**src/rtl/fetch_pkg.sv**
```systemverilog
// Shared types and defaults for the instruction prefetch stage.
package fetch_pkg;

  // Fetch FSM: IDLE has nothing outstanding, REQ keeps the returning byte,
  // DRAIN throws away a byte whose request predates a redirect.
  typedef enum logic [1:0] {
    IDLE  = 2'd0,
    REQ   = 2'd1,
    DRAIN = 2'd2
  } fetch_state_t;

  localparam int DEF_ADDR_W = 16;
  localparam int DEF_DATA_W = 8;

  localparam logic [15:0] RESET_VECTOR = 16'h0000;

endpackage

```
**src/rtl/fetch_fifo.sv**
```systemverilog
// Synchronous FIFO holding {byte, address} entries for the decoder.
// Flush empties the queue in one cycle and takes priority over push/pop.
// A pop on an empty queue is ignored.
module fetch_fifo #(
  parameter int DEPTH = 4,
  parameter int WIDTH = 24
) (
  input  logic                       clk,
  input  logic                       reset,
  input  logic                       i_flush,
  input  logic                       i_push,
  input  logic [WIDTH-1:0]           i_wdata,
  input  logic                       i_pop,
  output logic [WIDTH-1:0]           o_rdata,
  output logic                       o_valid,
  output logic [$clog2(DEPTH):0]     o_count
);

  localparam int PTR_W = $clog2(DEPTH);
  localparam int CNT_W = PTR_W + 1;

  logic [WIDTH-1:0] r_mem [DEPTH];
  logic [PTR_W-1:0] r_wptr;
  logic [PTR_W-1:0] r_rptr;
  logic [CNT_W-1:0] r_count;
  logic             w_pop;
  logic             w_push;

  assign w_pop  = i_pop && (r_count != '0) && !i_flush;
  assign w_push = i_push && !i_flush;

  // Storage array; contents need no reset since count gates visibility.
  always_ff @(posedge clk) begin
    if (w_push) begin
      r_mem[r_wptr] <= i_wdata;
    end
  end

  // Pointer and occupancy tracking; power-of-two depth lets pointers wrap freely.
  always_ff @(posedge clk or posedge reset) begin
    if (reset) begin
      r_wptr  <= '0;
      r_rptr  <= '0;
      r_count <= '0;
    end else if (i_flush) begin
      r_wptr  <= '0;
      r_rptr  <= '0;
      r_count <= '0;
    end else begin
      if (w_push) r_wptr <= r_wptr + PTR_W'(1);
      if (w_pop)  r_rptr <= r_rptr + PTR_W'(1);
      r_count <= r_count + CNT_W'(w_push) - CNT_W'(w_pop);
    end
  end

  assign o_rdata = r_mem[r_rptr];
  assign o_valid = (r_count != '0);
  assign o_count = r_count;

endmodule

```
**src/rtl/fetch_queue.sv**
```systemverilog
// Instruction prefetch stage: issues byte reads over a req/ack handshake and
// queues {byte, address} for the decoder. A branch redirect flushes the queue
// and restarts at the target; a request already on the bus is never withdrawn,
// its data is simply dropped (DRAIN). Queue space is reserved when a request
// is issued, so a returning byte always fits.
// Optional macro FETCH_BYPASS_EN: when the queue is empty, an acked byte is
// presented to the decoder in the ack cycle and skips the queue if consumed.
module fetch_queue
  import fetch_pkg::*;
#(
  parameter int DEPTH  = 4,
  parameter int ADDR_W = DEF_ADDR_W,
  parameter int DATA_W = DEF_DATA_W
) (
  input  logic                    clk,
  input  logic                    reset,
  input  logic                    redirect,
  input  logic [ADDR_W-1:0]       redirect_addr,
  output logic                    mem_req,
  output logic [ADDR_W-1:0]       mem_addr,
  input  logic                    mem_ack,
  input  logic [DATA_W-1:0]       mem_rdata,
  output logic                    q_valid,
  output logic [DATA_W-1:0]       q_data,
  output logic [ADDR_W-1:0]       q_addr,
  input  logic                    q_ready,
  output logic [$clog2(DEPTH):0]  q_count
);

  localparam int CNT_W = $clog2(DEPTH) + 1;
  localparam int ENT_W = ADDR_W + DATA_W;

  fetch_state_t      r_state,      w_state_nxt;
  logic              r_mem_req,    w_req_nxt;
  logic [ADDR_W-1:0] r_mem_addr,   w_maddr_nxt;
  logic [ADDR_W-1:0] r_fetch_addr, w_faddr_nxt;

  logic              w_flush;
  logic              w_push;
  logic              w_pop;
  logic              w_ack_keep;
  logic              w_fifo_valid;
  logic [ENT_W-1:0]  w_fifo_rdata;
  logic [CNT_W-1:0]  w_count;
  logic [CNT_W-1:0]  w_cnt_after_pop;
  logic [CNT_W-1:0]  w_cnt_nxt;
  logic [ADDR_W-1:0] w_faddr_inc;

  // An ack in REQ without a redirect delivers a byte we want to keep.
  assign w_ack_keep  = (r_state == REQ) && mem_ack && !redirect;
  assign w_pop       = w_fifo_valid && q_ready && !redirect;
  assign w_faddr_inc = r_fetch_addr + ADDR_W'(1);

`ifdef FETCH_BYPASS_EN
  logic w_bypass;
  assign w_bypass = w_ack_keep && !w_fifo_valid;
  assign w_push   = w_ack_keep && !(w_bypass && q_ready);
  assign q_valid  = w_fifo_valid || w_bypass;
  assign q_data   = w_fifo_valid ? w_fifo_rdata[ADDR_W +: DATA_W] : mem_rdata;
  assign q_addr   = w_fifo_valid ? w_fifo_rdata[ADDR_W-1:0] : r_mem_addr;
`else
  assign w_push   = w_ack_keep;
  assign q_valid  = w_fifo_valid;
  assign q_data   = w_fifo_rdata[ADDR_W +: DATA_W];
  assign q_addr   = w_fifo_rdata[ADDR_W-1:0];
`endif

  assign w_cnt_after_pop = w_count - CNT_W'(w_pop);
  assign w_cnt_nxt       = w_count + CNT_W'(w_push) - CNT_W'(w_pop);

  fetch_fifo #(
    .DEPTH (DEPTH),
    .WIDTH (ENT_W)
  ) u_fifo (
    .clk     (clk),
    .reset   (reset),
    .i_flush (w_flush),
    .i_push  (w_push),
    .i_wdata ({mem_rdata, r_mem_addr}),
    .i_pop   (w_pop),
    .o_rdata (w_fifo_rdata),
    .o_valid (w_fifo_valid),
    .o_count (w_count)
  );

  // FSM state, bus request and fetch pointer registers.
  always_ff @(posedge clk or posedge reset) begin
    if (reset) begin
      r_state      <= IDLE;
      r_mem_req    <= 1'b0;
      r_mem_addr   <= '0;
      r_fetch_addr <= ADDR_W'(RESET_VECTOR);
    end else begin
      r_state      <= w_state_nxt;
      r_mem_req    <= w_req_nxt;
      r_mem_addr   <= w_maddr_nxt;
      r_fetch_addr <= w_faddr_nxt;
    end
  end

  // Next-state logic: issue when space is free, redirect flushes, drain stale data.
  always_comb begin
    w_state_nxt = r_state;
    w_req_nxt   = r_mem_req;
    w_maddr_nxt = r_mem_addr;
    w_faddr_nxt = r_fetch_addr;
    w_flush     = 1'b0;
    case (r_state)
      IDLE: begin
        if (redirect) begin
          w_flush     = 1'b1;
          w_faddr_nxt = redirect_addr;
          w_state_nxt = REQ;
          w_req_nxt   = 1'b1;
          w_maddr_nxt = redirect_addr;
        end else if (w_cnt_after_pop < CNT_W'(DEPTH)) begin
          w_state_nxt = REQ;
          w_req_nxt   = 1'b1;
          w_maddr_nxt = r_fetch_addr;
        end
      end
      REQ: begin
        if (redirect) begin
          w_flush     = 1'b1;
          w_faddr_nxt = redirect_addr;
          if (mem_ack) begin
            w_maddr_nxt = redirect_addr;
          end else begin
            w_state_nxt = DRAIN;
          end
        end else if (mem_ack) begin
          w_faddr_nxt = w_faddr_inc;
          if (w_cnt_nxt < CNT_W'(DEPTH)) begin
            w_maddr_nxt = w_faddr_inc;
          end else begin
            w_state_nxt = IDLE;
            w_req_nxt   = 1'b0;
          end
        end
      end
      DRAIN: begin
        if (redirect) begin
          w_flush     = 1'b1;
          w_faddr_nxt = redirect_addr;
        end
        if (mem_ack) begin
          w_state_nxt = REQ;
          w_maddr_nxt = redirect ? redirect_addr : r_fetch_addr;
        end
      end
      default: begin
        w_state_nxt = IDLE;
        w_req_nxt   = 1'b0;
      end
    endcase
  end

  assign mem_req  = r_mem_req;
  assign mem_addr = r_mem_addr;
  assign q_count  = w_count;

endmodule

```
**config.mk**
```make
export PLATFORM = ihp-sg13g2
export DESIGN_NAME = fetch_queue
export DESIGN_NICKNAME = d
export VERILOG_FILES = /design/src/rtl/fetch_pkg.sv /design/src/rtl/fetch_fifo.sv /design/src/rtl/fetch_queue.sv
export SDC_FILE = /design/constraint.sdc
export NUM_CORES = 1
export LEC_CHECK = 0
export BUFFER_PORTS_ARGS = -buffer_cell sg13g2_buf_2
export CORE_MARGIN = 25
export CORE_UTILIZATION = 55
export CTS_CLUSTER_SIZE = 5
export DETAILED_ROUTE_END_ITERATION = 10
export PLACE_DENSITY = 0.77
export SYNTH_ARGS = -nofsm -noshare
export SYNTH_HDL_FRONTEND = slang
export SYNTH_SLANG_ARGS = --single-unit
```
**constraint.sdc**
```tcl
create_clock -name clk -period 2.81 [get_ports clk]
set_input_delay 0.1405 -clock clk [delete_from_list [all_inputs] [get_ports clk]]
set_output_delay 0.1405 -clock clk [all_outputs]
set_load 0.02 [all_outputs]
```
# --- Word level (Yosys, flattened, before mapping) ---
# Memory sizes are Yosys's and may differ from the RTL's.
# Cells that the tools add are included.
op_classes:
  addsub: 8
  n_mul: 0
  n_div: 0
  n_lt_le_gt_ge: 2
  eq_ne: 11
  n_shift: 0
  n_mux: 35
  bitwise_logic: 1
  n_reduce_logical: 21
op_table:
  columns: ["op", "count"]
  rows:
  - ["16-bit two-way mux", 10]
  - ["16-bit case mux with 3 select lines", 1]
  - ["16-bit case mux with 2 select lines", 1]
  - ["2-bit two-way mux", 11]
  - ["16-bit by 1-bit adder with 16-bit output (second input constant)", 1]
  - ["5-bit AND reduction", 3]
  - ["3-bit != test (second input constant)", 4]
  - ["1-bit two-way mux", 9]
  - ["3-bit by 1-bit subtractor with 3-bit output", 3]
  - ["2-bit != test (second input constant)", 4]
  - ["1-bit logical AND", 7]
  - ["3-bit by 1-bit adder with 3-bit output", 2]
  - ["3-bit less-than comparator (second input constant)", 2]
  - ["2-bit case mux with 3 select lines", 1]
  - ["2-bit nonzero test", 3]
  - ["3-bit nonzero test", 2]
  - ["2-bit by 1-bit adder with 2-bit output (second input constant)", 2]
  - ["3-bit two-way mux", 1]
  - ["3-bit by 2-bit != test with 1-bit output (second input constant)", 1]
  - ["1-bit case mux with 3 select lines", 1]
  - ["3-bit OR reduction", 1]
  - ["2-bit by 1-bit == test with 1-bit output (second input constant)", 1]
  - ["2-bit == test (second input constant)", 1]
  - ["1-bit zero test", 2]
  - ["4 further kinds", 4]
word_totals:
  reg_bits: 42
  latchBits: 0
  ramBits: 96
  romBits: 0
  out_inout_bits: 45
  mem_count: 1
mem_list:
  columns: ["memory", "depth", "width", "read_ports", "rd_clocked_by_memory_dff", "wr", "line", "source"]
  rows:
  - ["u_fifo.r_mem", 4, 24, 1, 0, 1, "fetch_fifo.sv:22", "logic [WIDTH-1:0] r_mem [DEPTH];"]

# --- Logic depth before layout (Yosys ltp) ---
# Gate-level depths: netlist (run 1).
logic_depth:
  ltp_word: 10
  ltp_mapped: 8
  mapped_depth_nobuf: 5

# --- Modules after synthesis ---
# Synthesis (run 1) repeated with hierarchy kept, for this count alone.
unflattened:
  cells_unflattened: 528
  area_unflattened_um2: 12346.8
by_module_without_submodules:
  columns: ["module", "instances", "cells_each", "area_per_inst_um2"]
  rows:
  - ["fetch_fifo", 1, 279, 8438.8]
  - ["fetch_queue", 1, 249, 3908.0]

# --- Worst setup path after synthesis (run 1) ---
# No wires, ideal clock.
synth_path:
  path_kind: "flip-flop to flip-flop"
  start: "register r_state[0]"
  end: "register r_mem_addr[0], in the netlist mem_addr[0]"
  setup_ns: 0.122
  t_arrival_ns: 1.165
  setup_slack_ns: 1.523
  path_stages_with_launch: 9
  period_less_slack_ns: 1.287
  path_cell_list: "dfrbpq_1 -> buf_8 -> nand2b_2 -> nor3_2 -> mux2_1 -> a221oi_1 -> buf_4 -> buf_16 -> mux2_1"
synth_between:
  elab_chain_cells: 8
  word_cells_on_any_way: 15
  cone_classes: "add/sub: 2; order compare: 1; eq/ne: 6; mux: 1; reduce/logical: 5"
synth_lines:
  columns: ["element", "line", "source"]
  rows:
  - ["start: declaration", "fetch_queue.sv:33", "fetch_state_t r_state, w_state_nxt;"]
  - ["start signal: assignment", "fetch_queue.sv:94", "r_state <= w_state_nxt;"]
  - ["2-bit by 1-bit == test with 1-bit output", "fetch_queue.sv:50, fetch_queue.sv:108", null]
  - ["1-bit logical AND (2 in series)", "fetch_queue.sv:50", "assign w_ack_keep = (r_state == REQ) && mem_ack && !redirect;"]
  - ["3-bit by 1-bit adder with 3-bit output", "fetch_queue.sv:69", "assign w_cnt_nxt = w_count + CNT_W'(w_push) - CNT_W'(w_pop);"]
  - ["3-bit by 1-bit subtractor with 3-bit output", "fetch_queue.sv:69", null]
  - ["3-bit less-than comparator", "fetch_queue.sv:133", "if (w_cnt_nxt < CNT_W'(DEPTH)) begin"]
  - ["3-bit by 2-bit != test with 1-bit output (no source line)", null, null]
  - ["5-bit AND reduction (no source line)", null, null]
  - ["end signal: assignment", "fetch_queue.sv:96", "r_mem_addr <= w_maddr_nxt;"]
  - ["end: declaration", "fetch_queue.sv:35", "logic [ADDR_W-1:0] r_mem_addr, w_maddr_nxt;"]
# Parallel ways exist; a longest one is shown, timed or not.
# A chain may end at the register's enable or synchronous reset.

# --- Worst setup path in the final report (run 1) ---
layout_path:
  start: "register r_state[1]"
  end: "register r_mem_addr[12], in the netlist mem_addr[12]"
# The elaborated chain is that of the path after synthesis.

==> results by group, run 1 <==
Final layout
  – Area of the multi-input gates: 5175 µm²
  – Share of layout cells above drive strength 1: 0.1679
  – Post-route design area: 15390 µm²
  – Register Area: 6760 µm²
  – Syn-to-layout area delta: 22.52%
  – Final Util: 0.6948
  – Layout fillers: 933
  – N_diodes: 0
  – Nets: 801

Route
  – Metal4 WL: 346 µm
  – Vias: 4716
  – Post-route DRC: 0
  – DRT Wirelength: 21980 µm
  – Metal2 Wirelength: 11990 µm
  – DRT iter0 DRCs: 220
  – Routed length per instance: 28.18 µm
  – Vias/cell: 6.046
  – Antenna Nets Post-Route: 0
  – Routed Metal3 length: 9645 µm
  – Drt pass-1 iters: 4

Yosys
  – Synthesized instance count: 544
  – Synthesized area: 12560 µm²
  – Avg Cell Area, Syn: 23.09 µm²
  – Synth Warn #: 1
  – Post-synthesis register bit count: 138
  – Unique masters post-synth: 37
  – Sequential share of the synthesized area: 0.5383

STA
  – RSZ-0062 raised after global routing: no
  – Relative slew slack: 0.7908
  – Max-slew violations: 0
  – Setup WS post-layout: 1010 ps
  – Tcrit/Tclk final: 0.6405
  – Setup TNS: 0 ps
  – Fin. Hold Viols: 0
  – Worst Tran Pin Value: 524.5 ps
  – Max Clk Rate: 555.6 MHz
  – Clock skew: 21.09 ps
  – Max-fanout violation count: 1
  – Final setup vio count: 0
  – Fin crit period: 1800 ps

Min path
  – Hold path depth: 3
  – Worst Hold End: r_fetch_addr[8]
  – Min-delay src: redirect_addr[8]
  – HP Class: input pin to flip-flop

Clock tree
  – Clock buffer count from CTS: 49
  – H-Tree Level Count: 5
  – CTS clk-pin slew, worst paths: 30 ps
  – Clock buffer depth: 3
  – CTS tree: done
  – Clock Sinks: 138
  – Worst skew pair latency: 380 ps
  – CTS root buf: buf_8
  – Post_cts resized: 0

Setup path
  – CP max FO: 8
  – R2R cell count: 6
  – R2R Path Start: r_state[1]
  – Crit-path cells: nand2b_2, nor3_2, mux2_1, a221oi_1, buf_1, mux2_1
  – CP startpoint: r_state[1]
  – CP startpoint kind: flip-flop
  – Worst stage delay on the critical path: 430 ps
  – Reg2reg setup slack: 1010 ps
  – Slowest CP cell: a221oi_1
  – CP Data Arrival Time: 2040 ps
  – CP most frequent cell: mux2_1
  – Crit. End Element: flip-flop
  – RR Endpoint: mem_addr[12]
  – Critical path class: flip-flop to flip-flop
  – WP data required: 3050 ps

Run status
  – Status: finished with violations
  – Failing checks: max-fanout violations

Run
  – Max-Cap Viols: 0

GRT
  – Gr ovfl total: 0
  – GR Util All Layers: 0.07495
  – First-pass GRT wire length: 34570 µm
  – Largest net degree at the start of global routing: 17
  – Initial antenna violation count: 0
  – Number of global-route vias before repair: 5118

Die
  – # rows: 39
  – I/O pin count: 74
  – Core ar.: 22150 µm²
  – Die area: 40450 µm²
  – Tap cell count: 0
  – Die Span Y: 201.1 µm
  – Initial core utilization: 0.5671
  – Die width: 201.1 µm

Power
  – Pwr Density: 461.1 nW/µm²
  – Peak VDD IR: 9.205 mV
  – Leak: 547.4 nW

Placement
  – Hpwl dp: 16200 µm
  – Setup WS pre-CTS: 995.9 ps
  – Placer's final routability congestion estimate: 0.4882
  – Port Buf Inserts: 73
  – DP Area: 13680 µm²
[placed cells by master, fill, tap and decap left out, types with 2 or more instances in the layout]
cell type,n
dfrbpq_1,138
mux2_1,126
tiehi,96
buf_2,73
buf_1,43
buf_8,33
o21ai_1,31
nand2_1,26
a21oi_1,25
inv_1,24
mux4_1,24
nor2_1,18
buf_16,16
nand3_1,12
nor4_1,10
nand2b_1,9
dlygate4sd3_1,9
a22oi_1,7
xnor2_1,7
xor2_1,7
a21o_1,6
nor2b_1,5
nand4_1,4
nor3_1,4
or4_1,4
and4_1,3
a221oi_1,3
nand3b_1,3
and2_1,2
or2_1,2
nand2b_2,2
nor2_2,2
nor4_2,2
[area by class of cell]
cell class                 count  share of cell area
sequential                   138              0.4393
multi-input combinational    348              0.3363
clock buffer                  49             0.09775
timing repair buffer         125             0.07287
tie                           96             0.04528
inverter                      14            0.004952
clock inverter                10            0.003537
[worst max-delay path by stage]
| stage | endpoint | slack (ps) | depth (start not counted) |
|---|---|---|---|
| after floorplan | mem_addr[0] | 1520 | 8 |
| after global placement | mem_addr[7] | 1030 | 7 |
| after detailed placement | mem_addr[7] | 1000 | 6 |
| after CTS | mem_addr[12] | 990 | 6 |
| after global routing | mem_addr[4] | 830 | 6 |
| final | mem_addr[12] | 1010 | 6 |
[stage by stage]
stage                     hold slack, ps  total power [mW]  cells
final                              14.01             7.096    780
after global routing               33.85             7.358    780
after CTS                          3.377             7.142    780
after detailed placement           308.5             4.706    712
after global placement             292.3             4.666    712
after floorplan                    269.6             4.329    639
[registers in the layout (all words and copies together), names as in the netlist]
name,count
u_fifo.r_rptr,2
mem_addr,16
mem_req,1
u_fifo.o_count,3
u_fifo.r_wptr,2
r_state,2
u_fifo.r_mem,96
r_fetch_addr,16
[power breakdown]
| group | switching (mW) | internal (mW) | total (mW) |
|---|---|---|---|
| logic | 0.485 | 0.592 | 1.08 |
| clock network | 0.717 | 1.70 | 2.41 |
| registers | 0.250 | 3.36 | 3.61 |
| total | 1.45 | 5.64 | 7.10 |
[Yosys cell counts]
cell	instances	area, µm²
nand2_1	26	188.7
tiehi	1	7.258
nor2_1	18	130.6
nand3_1	12	108.9
or2_1	2	18.14
a21o_1	6	76.20
nor3_1	4	36.29
nand4_1	4	43.55
xnor2_1	7	101.6
nor4_1	10	108.9
nor2b_1	5	45.36
a221oi_1	3	43.55
xor2_1	7	101.6
and4_1	3	43.55
buf_2	13	117.9
inv_1	14	76.20
nand3b_1	3	38.10
buf_16	2	90.72
nand2_2	1	10.89
nor4_2	2	43.55
mux2_1	126	2286
mux4_1	24	914.5
nand2b_1	9	81.65
buf_4	11	159.7
and2_1	2	18.14
a22oi_1	7	75.94
nor3_2	1	16.33
nor2_2	2	21.77
nor2b_2	1	12.70
buf_8	3	70.76
and3_1	1	12.70
buf_1	14	101.6
or4_1	4	58.06
o21ai_1	31	281.2
dfrbpq_1	138	6760
nand2b_2	2	29.03
a21oi_1	25	226.8
[logic make-up (layout without fill, tap and decap cells)]
group,count (synthesis),count (layout),synth area share
AO/OA/AOI/OAI,72,72,0.05603
XOR/XNOR,14,14,0.01618
buffers and inverters,57,198,0.04912
flip-flops,138,138,0.5383
multiplexers,150,150,0.2548
other,1,96,0.0005779
AND/OR/NAND/NOR,112,112,0.08495
[per-layer routing]
layer   global-route usage  up-vias  part of all wire
Metal5                   0        -                 0
Metal2              0.1896     2168              0.55
Metal3              0.1180       67              0.44
Metal4                   0        0             0.016
Metal1                   -     2481                 -
[critical path: cells and delay by family, from the launching register on]
family                 cells  cell delay, ps
flip-flops                 1             210
AND/OR/NAND/NOR            2             330
buffers and inverters      1             310
AO/OA/AOI/OAI              1             430
multiplexers               2             400
[repair_timing]
item | CTS | global route
setup buffers | 0 | 0
hold endpoints to repair | 33 | 0
hold buffers | 9 | 0
No activity file was read; power rests on OpenSTA's default activity.
==> run 2, diff against run 1 <==
- ABC_AREA: not set -> 1
- CORE_UTILIZATION: 55 -> 53
- PLACE_DENSITY: 0.77 -> 0.78
- clock period: 2.81 -> 1.4 ns (I/O delays scaled with it)
==> run 2 against run 1 <==
  * The run still ends with max-fanout violations unresolved
  * Clock power rose by 99%
  * Sequential power rose by 120%
  * Total power rose by 130%
  * First-iteration DRC count rose by 57%
  * Critical path depth rose by 4
  * Register-to-register slack got worse by 1000 ps
  * Routed wire length rose by 8.0%
  * Die area rose by 0.81%
  * Critical endpoint is now r_fetch_addr[15]
  * Highest routed layer is now Metal5
==> results by group, run 2 <==
Final layout
  – Layout fillers: 1064
  – Final Util: 0.7035
  – N_diodes: 0
  – Area of the multi-input gates: 4634 µm²
  – Share of layout cells above drive strength 1: 0.1773
  – Largest register FFs: 96
  – Register Area: 6766 µm²
  – Syn-to-layout area delta: 28.20%
  – Largest register by flop count: u_fifo.r_mem
  – Fin cells: 1077
  – Commonest non-fill, non-tap cells in the layout: nand2_1, dfrbpq_1, o21ai_1, buf_2, tiehi
  – Post-route design area: 15680 µm²
  – Nets: 1098
  – Commonest non-fill, non-tap cell in the layout: nand2_1

Die
  – Die width: 201.9 µm
  – Die area: 40770 µm²
  – Tap cell count: 0
  – # rows: 39
  – Initial core utilization: 0.5488
  – Core ar.: 22290 µm²
  – Die Span Y: 201.9 µm
  – I/O pin count: 74

Route
  – Vias: 5959
  – Drt pass-1 iters: 5
  – Post-route DRC: 0
  – Vias/cell: 5.533
  – Routed length per instance: 22.04 µm
  – DRT iter0 DRCs: 345
  – DRT Wirelength: 23740 µm
  – Antenna Nets Post-Route: 0

STA
  – Setup WS post-layout: 0.7682 ps
  – Worst Tran Pin Value: 214.1 ps
  – Final setup vio count: 0
  – WHS: 32.00 ps
  – Clock skew: 6.324 ps
  – Max-slew violations: 0
  – Relative slew slack: 0.9146
  – Setup TNS: 0 ps
  – Max Clk Rate: 714.7 MHz
  – Fin crit period: 1399 ps
  – Tcrit/Tclk final: 0.9995
  – Max-fanout violation count: 1
  – RSZ-0062 raised after global routing: yes
  – Fin. Hold Viols: 0

Placement
  – Port Buf Inserts: 73
  – Setup WS pre-CTS: 22.29 ps
  – Placer's final routability congestion estimate: 0.5013
  – Placed Cells: 1000
  – DP Area: 13800 µm²
  – Hpwl dp: 17870 µm

Yosys
  – Synth area leader: dfrbpq_1
  – Top cells by area, synth: dfrbpq_1, nand2_1, o21ai_1, a21oi_1, inv_1
  – Unique masters post-synth: 29
  – Post-synth top flop: dfrbpq_1
  – Most frequent cells after synthesis: nand2_1, dfrbpq_1, o21ai_1
  – Synth Warn #: 1
  – Post-synthesis register bit count: 138
  – Avg Cell Area, Syn: 15.46 µm²
  – Synthesized instance count: 791
  – Synthesized area: 12230 µm²
  – Sequential share of the synthesized area: 0.5527
  – Most frequent cell after synthesis: nand2_1
  – Share of the synthesized area in the top cell type: 0.5527

Power
  – Post-layout power: 16.31 mW
  – Pwr Density: 1040 nW/µm²
  – Peak VDD IR: 9.114 mV
  – Leak: 517.2 nW

GRT
  – First-pass GRT wire length: 37740 µm
  – Number of global-route vias before repair: 6029
  – GR Util All Layers: 0.07742
  – Gr ovfl total: 0
  – Initial antenna violation count: 0
  – Largest net degree at the start of global routing: 17

Run
  – Max-Cap Viols: 0

Clock tree
  – Clock buffer count from CTS: 49
  – CTS clk-pin slew, worst paths: 20 ps
  – CTS root buf: buf_8
  – Clock buffer depth: 3
  – H-Tree Level Count: 5
  – CTS tree: done
  – Clock Sinks: 138
  – Worst skew pair latency: 370 ps

Setup path
  – Crit-path cells: nand2_2, nor2_2, nand4_1, nor3_2, nand4_1, nor3_2, nand2_2, nand2_2, nand3_1, nand2_1
  – CP most frequent cell: nand2_2
  – Crit. End Element: flip-flop
  – Worst stage delay on the critical path: 210 ps
  – CP Data Arrival Time: 1650 ps
  – CP max FO: 4
  – Slowest CP cell: nand4_1
  – WP data required: 1650 ps
  – Critical path class: flip-flop to flip-flop
  – CP startpoint kind: flip-flop

Run status
  – Failing checks: max-fanout violations
  – Status: finished with violations

Min path
  – HP Class: input pin to flip-flop
run 2: what timing repair did:
action | 4_1_cts | 5_1_grt
hold endpoints to repair | 36 | 0
pin swaps | 0 | 6
setup buffers | 0 | 7
hold buffers | 11 | 0
gates resized for setup | 6 | 24
setup endpoints to repair | 20 | 89
run 2: per-layer routing:
layer   vias to the layer above  GRT usage  wire length (µm)
Metal4                        4  0.0004235               663
Metal1                     3203          -                 -
Metal2                     2618     0.1913             12510
Metal3                      134     0.1248             10550
Metal5                        -          0                17
run 2: path summary, 6_finish.rpt:
path	from	slack [ps]	to	cells after the start
worst max-delay path	r_fetch_addr[1]	0.8	r_fetch_addr[15]	10
worst min-delay path	redirect_addr[12]	30	mem_addr[12]	5
worst max register to register	r_fetch_addr[1]	0.8	r_fetch_addr[15]	10
worst min register to register	u_fifo.r_mem[3][22]	290	u_fifo.r_mem[3][22]	2
max in group asynchronous	reset	570	mem_addr[4]	5
min in group asynchronous	reset	380	r_fetch_addr[0]	3
run 2: kinds of logic (layout without fill, tap and decap cells):
group | after synthesis | count (layout) | share of synthesized area
and+or+nand+nor | 301 | 301 | 0.1927
AOI/OAI and AO/OA | 232 | 232 | 0.1773
DFF | 138 | 138 | 0.5527
buffers and inverters | 114 | 305 | 0.07046
xor gates and xnor gates | 4 | 4 | 0.004747
other | 1 | 96 | 0.0005933
muxes | 1 | 1 | 0.001483
run 2: final cells by class:
cell class	count	share of cell area
Sequential cell	138	0.4314
Multi-Input combinational cell	538	0.2955
Timing Repair Buffer	183	0.1060
Clock buffer	49	0.09592
Tie cell	96	0.04443
Inverter	63	0.02326
Clock inverter	10	0.003471
run 2: worst max-delay path, delay by kind of cell (launching register included):
family,cells,cell delay (ps)
AND/OR/NAND/NOR,10,1100
flip-flops,1,190
run 2: report_power, final:
part | internal (mW) | switching (mW)
Combinational | 1.36 | 2.35
Clock | 3.40 | 1.40
Sequential | 7.24 | 0.552
==> run 3, diff against run 2 <==
- CORE_MARGIN: 25 -> 20
==> run 3 against run 2 <==
  * The run still ends with max-fanout violations unresolved
  * Die area fell by 9.7%
  * Clock skew is 0.97 ps higher
  * Critical path type unchanged
  * Highest routed layer is now Metal4
  * Sequential power about the same
  * Maximum frequency about the same
  * Sequential share of layout area down 0.099 points
  * Largest cell class unchanged
  * Via count up 1.1%
  * Largest power group unchanged
  * Routed wire length is 0.80% lower
==> results by group, run 3 (synthesis gave the netlist of run 2 again) <==
Run status
  – Status: finished with violations
  – Failing checks: max-fanout violations

Final layout
  – Syn-to-layout area delta: 28.49%
  – Largest register FFs: 96
  – Final Util: 0.7029
  – Commonest non-fill, non-tap cell in the layout: nand2_1
  – Share of layout cells above drive strength 1: 0.1762
  – N_diodes: 0
  – Largest register by flop count: u_fifo.r_mem
  – Layout fillers: 1079
  – Commonest non-fill, non-tap cells in the layout: nand2_1, dfrbpq_1, o21ai_1, buf_2, tiehi
  – Nets: 1105

Run
  – Max-Cap Viols: 0

Placement
  – Placer's final routability congestion estimate: 0.5134
  – Port Buf Inserts: 73
  – Setup WS pre-CTS: -0.4722 ps
  – Hpwl dp: 17590 µm

Power
  – Pwr Density: 1044 nW/µm²
  – Leak: 519.4 nW
  – Peak VDD IR: 18.37 mV

STA
  – Setup TNS: 0 ps
  – Setup WS post-layout: 0.3632 ps
  – Fin crit period: 1400 ps
  – Max-slew violations: 0
  – Max-fanout violation count: 1
  – Max Clk Rate: 714.5 MHz
  – Tcrit/Tclk final: 0.9997
  – RSZ-0062 raised after global routing: yes
  – Clock skew: 7.294 ps
  – Relative slew slack: 0.9109
  – Final setup vio count: 0
  – Fin. Hold Viols: 0
  – Worst Tran Pin Value: 223.4 ps

Clock tree
  – Worst skew pair latency: 370 ps
  – CTS clk-pin slew, worst paths: 30 ps
  – Clock buffer depth: 3
  – CTS tree: done
  – Clock Sinks: 138
  – CTS root buf: buf_8
  – Clock buffer count from CTS: 49
  – H-Tree Level Count: 5

Setup path
  – R2R Path Start: r_fetch_addr[3]
  – Critical path class: flip-flop to flip-flop
  – CP Data Arrival Time: 1650 ps
  – WP data required: 1650 ps
  – R2R cell count: 10
  – Crit. End Element: flip-flop
  – CP max FO: 4
  – CP startpoint kind: flip-flop
  – Reg2reg setup slack: 0.4 ps
  – RR Endpoint: mem_addr[14]

Die
  – Initial core utilization: 0.5471
  – Die width: 191.9 µm
  – I/O pin count: 74
  – Tap cell count: 0
  – Die area: 36830 µm²
  – # rows: 39
  – Core ar.: 22360 µm²
  – Die Span Y: 191.9 µm

Route
  – Vias/cell: 5.558
  – DRT iter0 DRCs: 298
  – Vias: 6025
  – Routed length per instance: 21.72 µm
  – Drt pass-1 iters: 4
  – Antenna Nets Post-Route: 0
  – DRT Wirelength: 23550 µm
  – Post-route DRC: 0

GRT
  – Largest net degree at the start of global routing: 17
  – Gr ovfl total: 0
  – Number of global-route vias before repair: 5933
  – First-pass GRT wire length: 36910 µm
  – GR Util All Layers: 0.08675
  – Initial antenna violation count: 0

Min path
  – Min-delay src: q_ready
  – HP Class: input pin to flip-flop
  – Hold path depth: 5
  – Worst Hold End: u_fifo.r_rptr[0]
==> run 3: changes by cell type in the layout (fill, tap and decap cells not counted) <==
cell           previous run  this run
nor3_1                    6         7
inv_2                     3         5
nand2_1                 203       201
a21oi_2                   6         4
nor3_2                    6         5
buf_1                    67        76
buf_2                    97        96
buf_8                    33        35
a21oi_1                  72        74
nand2_2                  11        13
inv_4                     3         1
dlygate4sd3_1            11         8
==> run 3: worst max path at each step <==
stage                      from               end  slack (ps)  cells after the start
2_1_floorplan        r_state[0]      mem_addr[14]         150                     13
3_3_place_gp    r_fetch_addr[3]  r_fetch_addr[15]          60                     10
3_5_place_dp    r_fetch_addr[3]      mem_addr[14]        -0.5                     10
4_1_cts        u_fifo.r_rptr[0]         q_data[4]           8                      5
5_1_grt         r_fetch_addr[2]  r_fetch_addr[13]        -120                     13
6_report        r_fetch_addr[3]      mem_addr[14]         0.4                     10
==> run 3: through the flow <==
stage	total power [mW]	cells	instance area (µm²)	hold slack (ps)
after global placement	11.38	1005	13860	277.4
final	16.40	1084	15720	5.522
after CTS	16.38	1073	15570	0.1819
after floorplan	10.22	886	12920	222.1
after detailed placement	11.49	1005	13860	282.1
after global routing	17.19	1084	15720	16.75
==> run 3: repair_timing <==
action | 4_1_cts | 5_1_grt
setup endpoints to repair | 17 | 93
resized for setup | 8 | 23
endpoints found under the hold margin | 32 | 0
hold buffers | 8 | 0
setup buffers | 1 | 11
cloned | 0 | 0
pin swaps | 1 | 9
==> run 3: worst max-delay path: stages, from the launching register on <==
cell and delay (ps):
dfrbpq_2 190, nand2_2 60, nor2_2 90, nand3_1 120, nor3_2 130, nand3_1 130, nor3_2 120, nand3_1 160
a21oi_2 100, nand3_1 110, nand2_1 60
==> run 3: per-layer routing <==
layer,vias to the layer above,track usage,wire (µm)
Metal5,-,0,0
Metal2,2686,0.2210,12790
Metal1,3218,-,-
Metal4,0,0,525
Metal3,121,0.1356,10230
==> run 3: area by class of cell <==
type                            instances  area, µm²  area share
Clock inverter                         10      54.43    0.003463
Inverter                               63      357.4     0.02274
Sequential cell                       138       6766      0.4305
Clock buffer                           49       1504     0.09569
Timing Repair Buffer                  190       1716      0.1092
Tie cell                               96      696.7     0.04433
Multi-Input combinational cell        538       4623      0.2941
==> run 3: where the power goes <==
| part | total [mW] | switching [mW] | internal (mW) |
|---|---|---|---|
| clock network | 4.85 | 1.45 | 3.40 |
| registers | 7.78 | 0.534 | 7.24 |
| logic | 3.77 | 2.37 | 1.41 |
| total | 16.4 | 4.35 | 12.1 |
